$ cat config.mk
export PLATFORM = asap7
export DESIGN_NAME = cacheline_adaptor
export DESIGN_NICKNAME = d
export VERILOG_FILES = /design/src/rtl/rv32i_types.sv /design/src/rtl/cacheline_adaptor.sv
export SDC_FILE = /design/constraint.sdc
export NUM_CORES = 1
export LEC_CHECK = 0
export BUFFER_PORTS_ARGS = -buffer_cell BUFx3_ASAP7_75t_R
export CORE_AREA = 1 1 23.1 23.3
export CORNER = BC
export DETAILED_ROUTE_END_ITERATION = 12
export DIE_AREA = 0 0 24.1 24.3
export GPL_TIMING_DRIVEN = 0
export PLACE_DENSITY_LB_ADDON = 0.08
export SYNTH_ARGS = -nofsm -noshare
export SYNTH_HDL_FRONTEND = slang
export SYNTH_SLANG_ARGS = --single-unit
export TNS_END_PERCENT = 50
$ cat constraint.sdc
# times in ps, capacitances in fF
create_clock -name clk -period 270 [get_ports clk]
set_input_delay 54 -clock clk [delete_from_list [all_inputs] [get_ports clk]]
set_output_delay 54 -clock clk [all_outputs]
set_load 2 [all_outputs]
$ cat src/rtl/rv32i_types.sv
// rv32i_types -- shared widths, types and FSM encoding for the cache-line
// adaptor that sits between the L2-side arbiter (256-bit lines) and a
// 64-bit burst memory.
//
// Contents:
//   LINE_BITS / BEAT_BITS / BEATS   line geometry (256 = 4 x 64)
//   rv32i_word, rv32i_cache_line    address word and full cache line types
//   adaptor_state_e                 IDLE / READ / WRITE / DONE
//   align_line()                    clears the byte-offset bits of an address
package rv32i_types;

  localparam int LINE_BITS   = 256;
  localparam int BEAT_BITS   = 64;
  localparam int BEATS       = LINE_BITS / BEAT_BITS;
  localparam int CNT_BITS    = $clog2(BEATS);
  localparam int BEAT_SHIFT  = $clog2(BEAT_BITS);
  localparam int OFFSET_BITS = $clog2(LINE_BITS / 8);

  typedef logic [31:0]          rv32i_word;
  typedef logic [LINE_BITS-1:0] rv32i_cache_line;

  typedef enum logic [1:0] {
    ST_IDLE  = 2'd0,
    ST_READ  = 2'd1,
    ST_WRITE = 2'd2,
    ST_DONE  = 2'd3
  } adaptor_state_e;

  // Lines are 32 bytes, so the low five address bits select a byte inside
  // the line and never reach memory.
  function automatic rv32i_word align_line(input rv32i_word addr);
    return {addr[31:OFFSET_BITS], {OFFSET_BITS{1'b0}}};
  endfunction

endpackage

$ cat src/rtl/cacheline_adaptor.sv
// cacheline_adaptor -- converts one 256-bit line read/write request into a
// four-beat 64-bit memory burst, lowest beat first.
//
// Ports:
//   clk, rst_n              clock, synchronous active-low reset
//   line_address  (in 32)   line request address from the arbiter
//   line_wdata    (in 256)  line write data
//   line_read/line_write    line requests, held high until line_resp
//   line_rdata    (out 256) assembled read line
//   line_resp     (out 1)   one-cycle completion pulse
//   burst_address (out 32)  line-aligned memory address (0 when idle)
//   burst_wdata   (out 64)  current write beat
//   burst_read/burst_write  memory burst requests
//   burst_rdata   (in 64)   current read beat
//   burst_resp    (in 1)    memory beat accepted / beat valid strobe
module cacheline_adaptor
  import rv32i_types::*;
(
  input  logic                 clk,
  input  logic                 rst_n,
  input  logic [31:0]          line_address,
  input  logic [LINE_BITS-1:0] line_wdata,
  input  logic                 line_read,
  input  logic                 line_write,
  output logic [LINE_BITS-1:0] line_rdata,
  output logic                 line_resp,
  output logic [31:0]          burst_address,
  output logic [BEAT_BITS-1:0] burst_wdata,
  output logic                 burst_read,
  output logic                 burst_write,
  input  logic [BEAT_BITS-1:0] burst_rdata,
  input  logic                 burst_resp
);

  adaptor_state_e        state_q, state_d;
  logic [CNT_BITS-1:0]   cnt_q, cnt_d;
  logic [31:0]           addr_q, addr_d;
  // One buffer serves both directions: it collects beats during a read and
  // holds the latched write data during a write. A write therefore replaces
  // whatever the previous read left on line_rdata.
  logic [LINE_BITS-1:0]  line_q, line_d;

  // Bit offset of the current beat inside the line: cnt * 64.
  logic [CNT_BITS+BEAT_SHIFT-1:0] beat_lsb;
  logic                           last_beat;

  assign beat_lsb  = {cnt_q, {BEAT_SHIFT{1'b0}}};
  assign last_beat = (cnt_q == CNT_BITS'(BEATS - 1));

  always_comb begin
    state_d = state_q;
    cnt_d   = cnt_q;
    addr_d  = addr_q;
    line_d  = line_q;
    case (state_q)
      ST_IDLE: begin
        // Read has priority if both requests are raised together.
        if (line_read) begin
          addr_d  = align_line(line_address);
          cnt_d   = '0;
          state_d = ST_READ;
        end else if (line_write) begin
          addr_d  = align_line(line_address);
          line_d  = line_wdata;
          cnt_d   = '0;
          state_d = ST_WRITE;
        end
      end
      ST_READ: begin
        if (burst_resp) begin
          line_d[beat_lsb +: BEAT_BITS] = burst_rdata;
          cnt_d = cnt_q + CNT_BITS'(1);
          if (last_beat) state_d = ST_DONE;
        end
      end
      ST_WRITE: begin
        if (burst_resp) begin
          cnt_d = cnt_q + CNT_BITS'(1);
          if (last_beat) state_d = ST_DONE;
        end
      end
      ST_DONE: state_d = ST_IDLE;
      default: state_d = ST_IDLE;
    endcase
  end

  always_ff @(posedge clk) begin
    if (!rst_n) begin
      state_q <= ST_IDLE;
      cnt_q   <= '0;
      addr_q  <= '0;
      line_q  <= '0;
    end else begin
      state_q <= state_d;
      cnt_q   <= cnt_d;
      addr_q  <= addr_d;
      line_q  <= line_d;
    end
  end

  assign line_rdata    = line_q;
  assign line_resp     = (state_q == ST_DONE);
  assign burst_read    = (state_q == ST_READ);
  assign burst_write   = (state_q == ST_WRITE);
  assign burst_address = (burst_read || burst_write) ? addr_q : '0;
  assign burst_wdata   = burst_write ? line_q[beat_lsb +: BEAT_BITS] : '0;

endmodule

==> results of run 1 <==
[synthesized netlist by cell type (all sizes together)]
cell type / instances / area share
AND4: 5 / 0.0022
AO21: 5 / 0.0019
OR2: 1 / 0.00038
AND2: 1 / 0.00038
OA211: 412 / 0.21
NOR2: 29 / 0.011
OR5: 5 / 0.0025
NAND2: 161 / 0.062
AO222: 256 / 0.19
OA21: 66 / 0.029
AOI21: 2 / 0.0010
OR3: 1 / 0.00038
BUF: 233 / 0.078
AOI221: 1 / 0.00088
DFFHQN: 287 / 0.36
INV: 266 / 0.050
AND3: 2 / 0.00075
TIELO: 1 / 0.00019
[per-layer routing]
layer | global-route usage | vias to the layer above | share of wire
M7 | 0.001052 | - | 0.00094
M6 | 0 | 7 | 0.00010
M5 | 0.06879 | 19 | 0.066
M4 | 0.08739 | 529 | 0.17
M3 | 0.3598 | 2448 | 0.45
M2 | 0.3954 | 12626 | 0.31
M1 | - | 8144 | -
[kinds of logic (layout without fill, tap and decap cells)]
kind of cell    count (synthesis)  count (layout)  synth area share
compound gates                742             742            0.4320
buf+inv                       499            1248            0.1284
flops                         287             287            0.3599
simple gates                  205             205           0.07956
other cells                     1               5         0.0001881
[area by class of cell]
class / count / area, µm²
tap: 164 / 4.782
buffer: 233 / 21.93
multi-input combinational: 947 / 119.7
sequential: 287 / 83.70
fill: 2682 / 174.7
tie: 5 / 0.2187
timing repair buffer: 721 / 64.15
clock buffer: 25 / 6.561
inverter: 266 / 11.82
clock inverter: 3 / 0.2624
[how the worst max path moves through the flow]
| stage | from | to | slack, ps | depth (start not counted) |
|---|---|---|---|---|
| final | cnt_q[0]$_SDFFE_PN0P_ | burst_wdata[18] | -34 | 6 |
| after global routing | cnt_q[0]$_SDFFE_PN0P_ | burst_wdata[18] | -42 | 6 |
| after CTS | cnt_q[0]$_SDFFE_PN0P_ | burst_wdata[53] | -23 | 6 |
| after detailed placement | state_q[0]$_SDFFE_PN0P_ | burst_address[27] | -18 | 9 |
| after global placement | state_q[0]$_SDFFE_PN0P_ | burst_address[27] | -16 | 9 |
| after floorplan | state_q[0]$_SDFFE_PN0P_ | burst_address[11] | 28 | 8 |
[power groups by stage]
stage | Clock [mW] | Sequential (mW) | Combinational, mW
floorplan | 0 | 1.92 | 0.825
global placement | 0 | 1.93 | 1.34
detailed placement | 0 | 1.93 | 1.35
CTS | 1.28 | 1.88 | 1.39
global route | 1.32 | 1.88 | 1.46
finish | 1.29 | 1.88 | 1.42
[cell usage in the layout, fill, tap and decap left out]
master / count
TIELOx1: 5
BUFx12f: 13
BUFx16f: 14
AO222x2: 256
BUFx2: 146
OR5x1: 5
BUFx6f: 38
NAND2x2: 6
AND4x1: 5
OR3x1: 1
AND3x1: 2
AND2x4: 1
BUFx8: 3
BUFx4f: 8
INVx3: 3
NAND2x1: 155
AOI21x1: 2
DFFHQNx2: 1
NOR2x2: 11
OA211x2: 412
INVx4: 2
AOI221x1: 1
NOR2x1: 18
BUFx12: 6
INVx6: 2
OR2x2: 1
BUFx3: 751
OA21x2: 66
INVx1: 262
AO21x1: 5
DFFHQNx1: 286
[per-stage QoR]
stage | setup TNS, ps | cell area (µm²) | std cells | setup slack, ps
after floorplan | 0 | 232.7 | 1738 | 28.04
after global placement | -290.6 | 298.7 | 2602 | -15.68
after detailed placement | -335.9 | 298.7 | 2602 | -18.12
after CTS | -1636 | 311.0 | 2645 | -22.68
after global routing | -2725 | 313.1 | 2651 | -42.02
final | -2054 | 313.1 | 2651 | -34.08
[repair_timing]
action,in CTS,in global routing
gates resized for setup,123,33
gates cloned,3,4
hold buffers,0,0
pin swaps,1,4
setup endpoints to repair,93,92
setup buffers,12,2
[flip-flops by register name (all words and copies together) (netlist names)]
| signal | flops |
|---|---|
| state_q | 2 |
| addr_q | 27 |
| cnt_q | 2 |
| line_rdata | 256 |
==> flow_summary.ini, run 1 <==
[sta]
rsz0062_at_grt = yes
finalHoldViolCount = 0
fmax_ghz = 3.289
tightestPinTransition_ps = 63.94
whs_ps = 5.788
fin_crit_sh = 1.126
setup_ws_ps = -34.08
setup_viol = 91
maxSlewHeadroom = 0.8002
fin_skew_ps = 5.100
fin_crit_ps = 304.1
drv_slew = 0

[synth]
yosysWarnings = 1
syn_area_per_cell_um2 = 0.1341
synthCells = 1734
ys_types = 25
netlist_area_um2 = 232.6
ys_seq_area_frac = 0.3599
ys_ff_latch = 287

[pwr]
p_sw_mw = 1.338
p_clk_frac = 0.281
switching_share = 0.2916
vdd_drop_max_uv = 11390
leakagePower_nw = 224.2
pwr_density_cell_nw_per_um2 = 14650
total_power_mw = 4.586
seq_power_share = 0.410
p_comb_frac = 0.310
power.internal_mw = 3.249

[cts]
cts.sinks = 287
h-tree-depth = 1
insertion_delay_ps = 66
root_buffer = BUFx8
cts_made_buffers = 17
path_clk_slew_ps = 14
clockBufferDepth = 3
cts_tree = built

[route]
wl_m4_mm = 1.628
dr_wl_m3_mm = 4.270
drt_iter0_markers = 693
drt-m2-wl_mm = 3.002
vias = 23773
wl_mm = 9.537
drc = 0
drtPass1Iterations = 4
wl_per_cell_um = 3.598
vias_per_cell = 8.968
postRouteAntennaNets = 0

[grt]
grt_first_pass_wirelength_mm = 13.11
grt_max_degree = 24
overflow = 0
grt_usage = 0.1855
grt_pass1_vias = 20895

[outcome]
violations = setup timing
run_status = finished, violations left

[floorplan]
die_area_um2 = 585.6
io_pins = 712
rows = 82
die_x_um = 24.10
die_h_um = 24.30
start_util = 0.4767
core-area_um2 = 487.8

[placement]
routabilityCongestion = 0.6246
dpl.hpwl_mm = 7.611
port-buffer-count = 700

[critical_path]
worstPathRequired_ps = 216
rr_startpoint = cnt_q[1]$_SDFFE_PN0P_
cp_top_family = buffers and inverters
cp_cell_sequence = BUFx6f > BUFx12f > BUFx4f > OA211x2 > OA21x2 > BUFx3
r2r_cells = 8
worstSetupStartpointType = flip-flop
reg2reg_to = line_rdata[93]$_SDFFE_PN0P_
crit_path_end_kind = output pin
worstPathArrival_ps = 250
cpMaxStageDelayCell = DFFHQNx1
crit_buf_inv = 4
critPathKind = reg2out
reg2reg_slack_ps = 19
cpPeakStageDelay_ps = 42
crit_fanout = 12

[hold_path]
hold_path_class = in2reg
hold_path.startpoint = line_address[24]
worstHoldPathCells = 2
worstHoldEndpoint = addr_q[24]$_SDFFE_PN0P_

[flow_run]
maxCapViolCount = 0

[finish]
num_antenna_cells = 0
num-nets-final = 2835
layout-drive-gt1-share = 0.6996
fin_util = 0.6419
area_growth_pct = 34.63
No activity file was read; power rests on OpenSTA's default activity.
==> inputs of run 2 (changes only) <==
CORE_AREA = 1 1 26.2 26.4   (was 1 1 23.1 23.3)
DIE_AREA = 0 0 27.2 27.4   (was 0 0 24.1 24.3)
TNS_END_PERCENT = default   (was 50)
==> run 2 against run 1 <==
Compared with the run above: sequential share of layout area decreased by 0.43 points; non-clock buffer count increased by 22; largest power group unchanged; critical path type unchanged; cell count increased by 3.7%; the run still ends with setup timing unresolved; critical path depth increased by 1.
==> flow_summary.ini, run 2 (synthesis results as in run 1) <==
[flow_run]
maxCapViolCount = 0

[grt]
grt_usage = 0.1593
grt_pass1_vias = 20893
grt_util_m2 = 0.3474
grt_first_pass_wirelength_mm = 14.19
overflow = 0
m4_usage = 0.07130
use_m3 = 0.3062
grt.busiest_layer = M2
grt_max_degree = 23

[critical_path]
worstPathArrival_ps = 244
crit_path_end_kind = output pin
rr_startpoint = state_q[0]$_SDFFE_PN0P_
crit_fanout = 6
reg2reg_slack_ps = 5
worstPathRequired_ps = 216
crit_path_start = cnt_q[0]$_SDFFE_PN0P_
reg2reg_to = line_rdata[20]$_SDFFE_PN0P_
critPathKind = reg2out
worstSetupStartpointType = flip-flop
r2r_cells = 9
setup.worst_path.end = burst_wdata[60]

[pwr]
vdd_drop_max_uv = 6235
total_power_mw = 4.742
pwr_density_cell_nw_per_um2 = 14900
leakagePower_nw = 224.5

[route]
vias = 23697
vias_per_cell = 8.623
wl_mm = 10.45
drt_iter0_markers = 706
drtPass1Iterations = 4
postRouteAntennaNets = 0
drc = 0
wl_per_cell_um = 3.801

[cts]
h-tree-depth = 1
root_buffer = BUFx8
insertion_delay_ps = 68
cts_tree = built
cts.sinks = 287
cts_made_buffers = 18
clockBufferDepth = 3
path_clk_slew_ps = 13

[finish]
largest_reg_flops = 256
num-nets-final = 2860
mostFrequentLayoutCells = 766 x BUFx3, 412 x OA211x2, 286 x DFFHQNx1
layout-drive-gt1-share = 0.7089
area_growth_pct = 36.84
num_antenna_cells = 0
final_common_cell = BUFx3

[floorplan]
rows = 93
start_util = 0.3680
io_pins = 712
die_x_um = 27.20
die_h_um = 27.40
die_area_um2 = 745.3
core-area_um2 = 631.9

[hold_path]
hold_path_class = in2reg
hold_path.startpoint = line_address[25]

[sta]
setup_viol = 91
whs_ps = 5.134
fin_skew_ps = 5.483
maxSlewHeadroom = 0.8393
rsz0062_at_grt = yes
fin_crit_ps = 298.2
fmax_ghz = 3.354
fin_crit_sh = 1.104
finalHoldViolCount = 0
tightestPinTransition_ps = 51.41
drv_slew = 0
finalSetupTns_ps = -1982
setup_ws_ps = -28.20

[outcome]
run_status = finished, violations left
violations = setup timing

[placement]
routabilityCongestion = 0.6414
dp_slack_ps = -22.48
dpl.hpwl_mm = 8.254
port-buffer-count = 700
[run 2: cell count changes in the layout (fill, tap and decap cells not counted), moves of 2 or more]
| cell | previous run | this run |
|---|---|---|
| BUFx3 | 751 | 766 |
| NOR2x2 | 11 | 26 |
| BUFx24 | 0 | 2 |
| BUFx16f | 14 | 16 |
| BUFx2 | 146 | 159 |
| NAND2x2 | 6 | 8 |
| BUFx4f | 8 | 11 |
| NOR2x1 | 18 | 3 |
| BUFx12 | 6 | 2 |
| BUFx12f | 13 | 7 |
[run 2: worst max-delay path, stage by stage, from the launching register on]
cell and delay [ps]:
DFFHQNx1 47, BUFx6f 20, BUFx12f 17, BUFx12f 16, NAND2x2 7, OA211x2 27, OA21x2 17, BUFx3 13
[run 2: per-stage QoR]
stage | area, µm² | utilization | instances
final | 318.2 | 0.5036 | 2748
after global routing | 318.2 | 0.5036 | 2748
after CTS | 316.3 | 0.5005 | 2743
after detailed placement | 300.8 | 0.4760 | 2671
after global placement | 300.8 | 0.4760 | 2671
after floorplan | 232.7 | - | 1738
[run 2: what timing repair did]
action                     CTS  global route
pin swaps                    4             9
setup buffers               15             4
gates resized for setup    130            41
hold endpoints to repair    20             0
gates cloned                 5             2
hold buffers                20             0
setup endpoints to repair   93           267
[run 2: where the power goes]
part,internal [mW],switching [mW]
sequential,1.80,0.0824
clock,0.785,0.633
combinational,0.765,0.677
[run 2: cell type report]
cell class | instances | area (µm²)
Sequential cell | 287 | 83.70
Buffer | 232 | 21.11
Clock buffer | 29 | 7.523
Fill cell | 3342 | 313.6
Inverter | 266 | 11.81
Multi-Input combinational cell | 949 | 120.8
Tie cell | 5 | 0.2187
Tap cell | 233 | 6.794
Clock inverter | 3 | 0.4666
Timing Repair Buffer | 744 | 65.77
[run 2: metal layers]
layer	up-vias	part of all wire	routed length (µm)
M1	8199	-	-
M2	12770	0.35	3608
M3	2192	0.45	4693
M4	522	0.14	1499
M5	12	0.061	632
M6	2	0.000096	1
M7	-	0.00096	10
[run 2: worst min path at each step]
stage,depth (start not counted),to,slack (ps)
floorplan,2,addr_q[10]$_SDFFE_PN0P_,57
global placement,2,line_rdata[241]$_SDFFE_PN0P_,53
detailed placement,2,line_rdata[227]$_SDFFE_PN0P_,54
CTS,2,addr_q[25]$_SDFFE_PN0P_,0.009
global route,2,addr_q[21]$_SDFFE_PN0P_,0.3
finish,2,addr_q[25]$_SDFFE_PN0P_,5
==> inputs of run 3 (changes only) <==
CORE_AREA = 1 1 27.3 27.5   (was 1 1 26.2 26.4)
CTS_CLUSTER_DIAMETER = 30   (was default)
DIE_AREA = 0 0 28.3 28.5   (was 0 0 27.2 27.4)
==> run 3 against run 2 <==
Compared with the run above: setup slack got worse by 7.4 ps; clock skew up 0.94 ps; the run still ends with setup timing unresolved; total power down 0.37%; global-route usage shrank 1.0 points; critical path type unchanged.
==> flow_summary.ini, run 3 (synthesis results as in run 1) <==
[route]
drtPass1Iterations = 4
drt-m2-wl_mm = 3.828
drc = 0
vias_per_cell = 8.662
wl_m4_mm = 1.384
vias = 23838
postRouteAntennaNets = 0
drt_iter0_markers = 641
wl_mm = 10.62
wl_per_cell_um = 3.858
dr_wl_m3_mm = 4.771

[grt]
grt_max_degree = 24
grt_first_pass_wirelength_mm = 14.33
grt_pass1_vias = 20795
overflow = 0
grt_usage = 0.1491

[sta]
fin_skew_ps = 6.427
tightestPinTransition_ps = 54.41
fin_crit_ps = 305.6
setup_viol = 91
setup_ws_ps = -35.60
finalHoldViolCount = 0
finalSetupTns_ps = -2130
rsz0062_at_grt = yes
maxSlewHeadroom = 0.8300
fin_crit_sh = 1.132
whs_ps = 5.363
fmax_ghz = 3.272
drv_slew = 0

[finish]
num_antenna_cells = 0
layout-drive-gt1-share = 0.7083
area_growth_pct = 36.75
seq_area_um2 = 83.70
fin_util = 0.4627
final_common_cell = BUFx3
multi_input_area_um2 = 120.5
instances_no_fill = 2752
largest_reg_flops = 256
num-nets-final = 2854
fillerInstances = 3646
mostFrequentLayoutCells = 749 x BUFx3, 412 x OA211x2, 286 x DFFHQNx1

[floorplan]
die_h_um = 28.50
start_util = 0.3383
die_x_um = 28.30
io_pins = 712
core-area_um2 = 687.3
rows = 97
die_area_um2 = 806.6

[placement]
port-buffer-count = 700
routabilityCongestion = 0.6236
dp_slack_ps = -27.70
dp.cells = 2681
dpl.hpwl_mm = 8.480

[cts]
root_buffer = BUFx8
insertion_delay_ps = 68
path_clk_slew_ps = 16
cts_made_buffers = 18
h-tree-depth = 1
clockBufferDepth = 3
cts_tree = built
cts.sinks = 287

[flow_run]
maxCapViolCount = 0

[critical_path]
worstPathRequired_ps = 216
reg2reg_slack_ps = 11
rr_startpoint = state_q[1]$_SDFFE_PN0P_
crit_fanout = 10
worstSetupStartpointType = flip-flop
crit_path_end_kind = output pin
reg2reg_to = line_rdata[221]$_SDFFE_PN0P_
critPathKind = reg2out
r2r_cells = 9
worstPathArrival_ps = 252

[outcome]
violations = setup timing
run_status = finished, violations left

[hold_path]
hold_path_class = in2reg
worstHoldPathCells = 2
worstHoldEndpoint = addr_q[31]$_SDFFE_PN0P_
hold_path.startpoint = line_address[31]

[pwr]
vdd_drop_max_uv = 7889
leakagePower_nw = 224.7
pwr_density_cell_nw_per_um2 = 14860
-- run 3: report_power, final --
part           internal (mW)  leakage [nW]  switching [mW]
registers               1.80          46.7          0.0829
logic                  0.763           171           0.676
clock network          0.768          7.48           0.633
-- run 3: worst max-delay path by stage --
stage / depth (start not counted) / startpoint / slack [ps] / end
after floorplan: 8 / state_q[0]$_SDFFE_PN0P_ / 28 / burst_address[11]
after global placement: 9 / state_q[0]$_SDFFE_PN0P_ / -27 / burst_address[21]
after CTS: 7 / cnt_q[0]$_SDFFE_PN0P_ / -34 / burst_wdata[59]
after detailed placement: 9 / state_q[0]$_SDFFE_PN0P_ / -28 / burst_address[20]
final: 7 / cnt_q[0]$_SDFFE_PN0P_ / -36 / burst_wdata[54]
after global routing: 7 / cnt_q[0]$_SDFFE_PN0P_ / -45 / burst_wdata[59]
-- run 3: final cells by class --
type	instances	share of cell area
flip-flops and latches	287	0.2632
repair buffers	741	0.2068
plain buffers	231	0.06657
multi-input cells	947	0.3790
well taps	243	0.02228
clock inverters	3	0.0009169
inverters	266	0.03723
clock buffers	29	0.02329
tie cells	5	0.0006877
-- run 3: stage by stage --
stage | instance area [µm²] | power [mW]
floorplan | 232.7 | 2.745
global placement | 301.0 | 3.292
detailed placement | 301.0 | 3.293
CTS | 316.1 | 4.718
global route | 318.0 | 4.827
finish | 318.0 | 4.724
-- run 3: worst max-delay path, cell delays in order, from the launching register on --
cell      delay [ps]
DFFHQNx1          48
BUFx6f            21
BUFx12f           16
BUFx6f            18
NAND2x1            7
OA211x2           26
OA21x2            19
BUFx3             15
-- run 3: repair_timing --
item / 4_1_cts / 5_1_grt
hold endpoints to repair: 20 / 0
resized for setup: 130 / 35
endpoints found under the setup margin: 93 / 92
hold buffers: 20 / 0
gates cloned: 4 / 1
setup buffers: 14 / 2
pin swaps: 2 / 2
-- run 3: routing by layer --
layer / up-vias / part of all wire / GRT usage
M1: 8185 / - / -
M2: 13001 / 0.36 / 0.3306
M3: 2132 / 0.45 / 0.2872
M4: 516 / 0.13 / 0.06393
M5: 4 / 0.060 / 0.05036
M6: 0 / 0 / 0
M7: - / 0 / 0
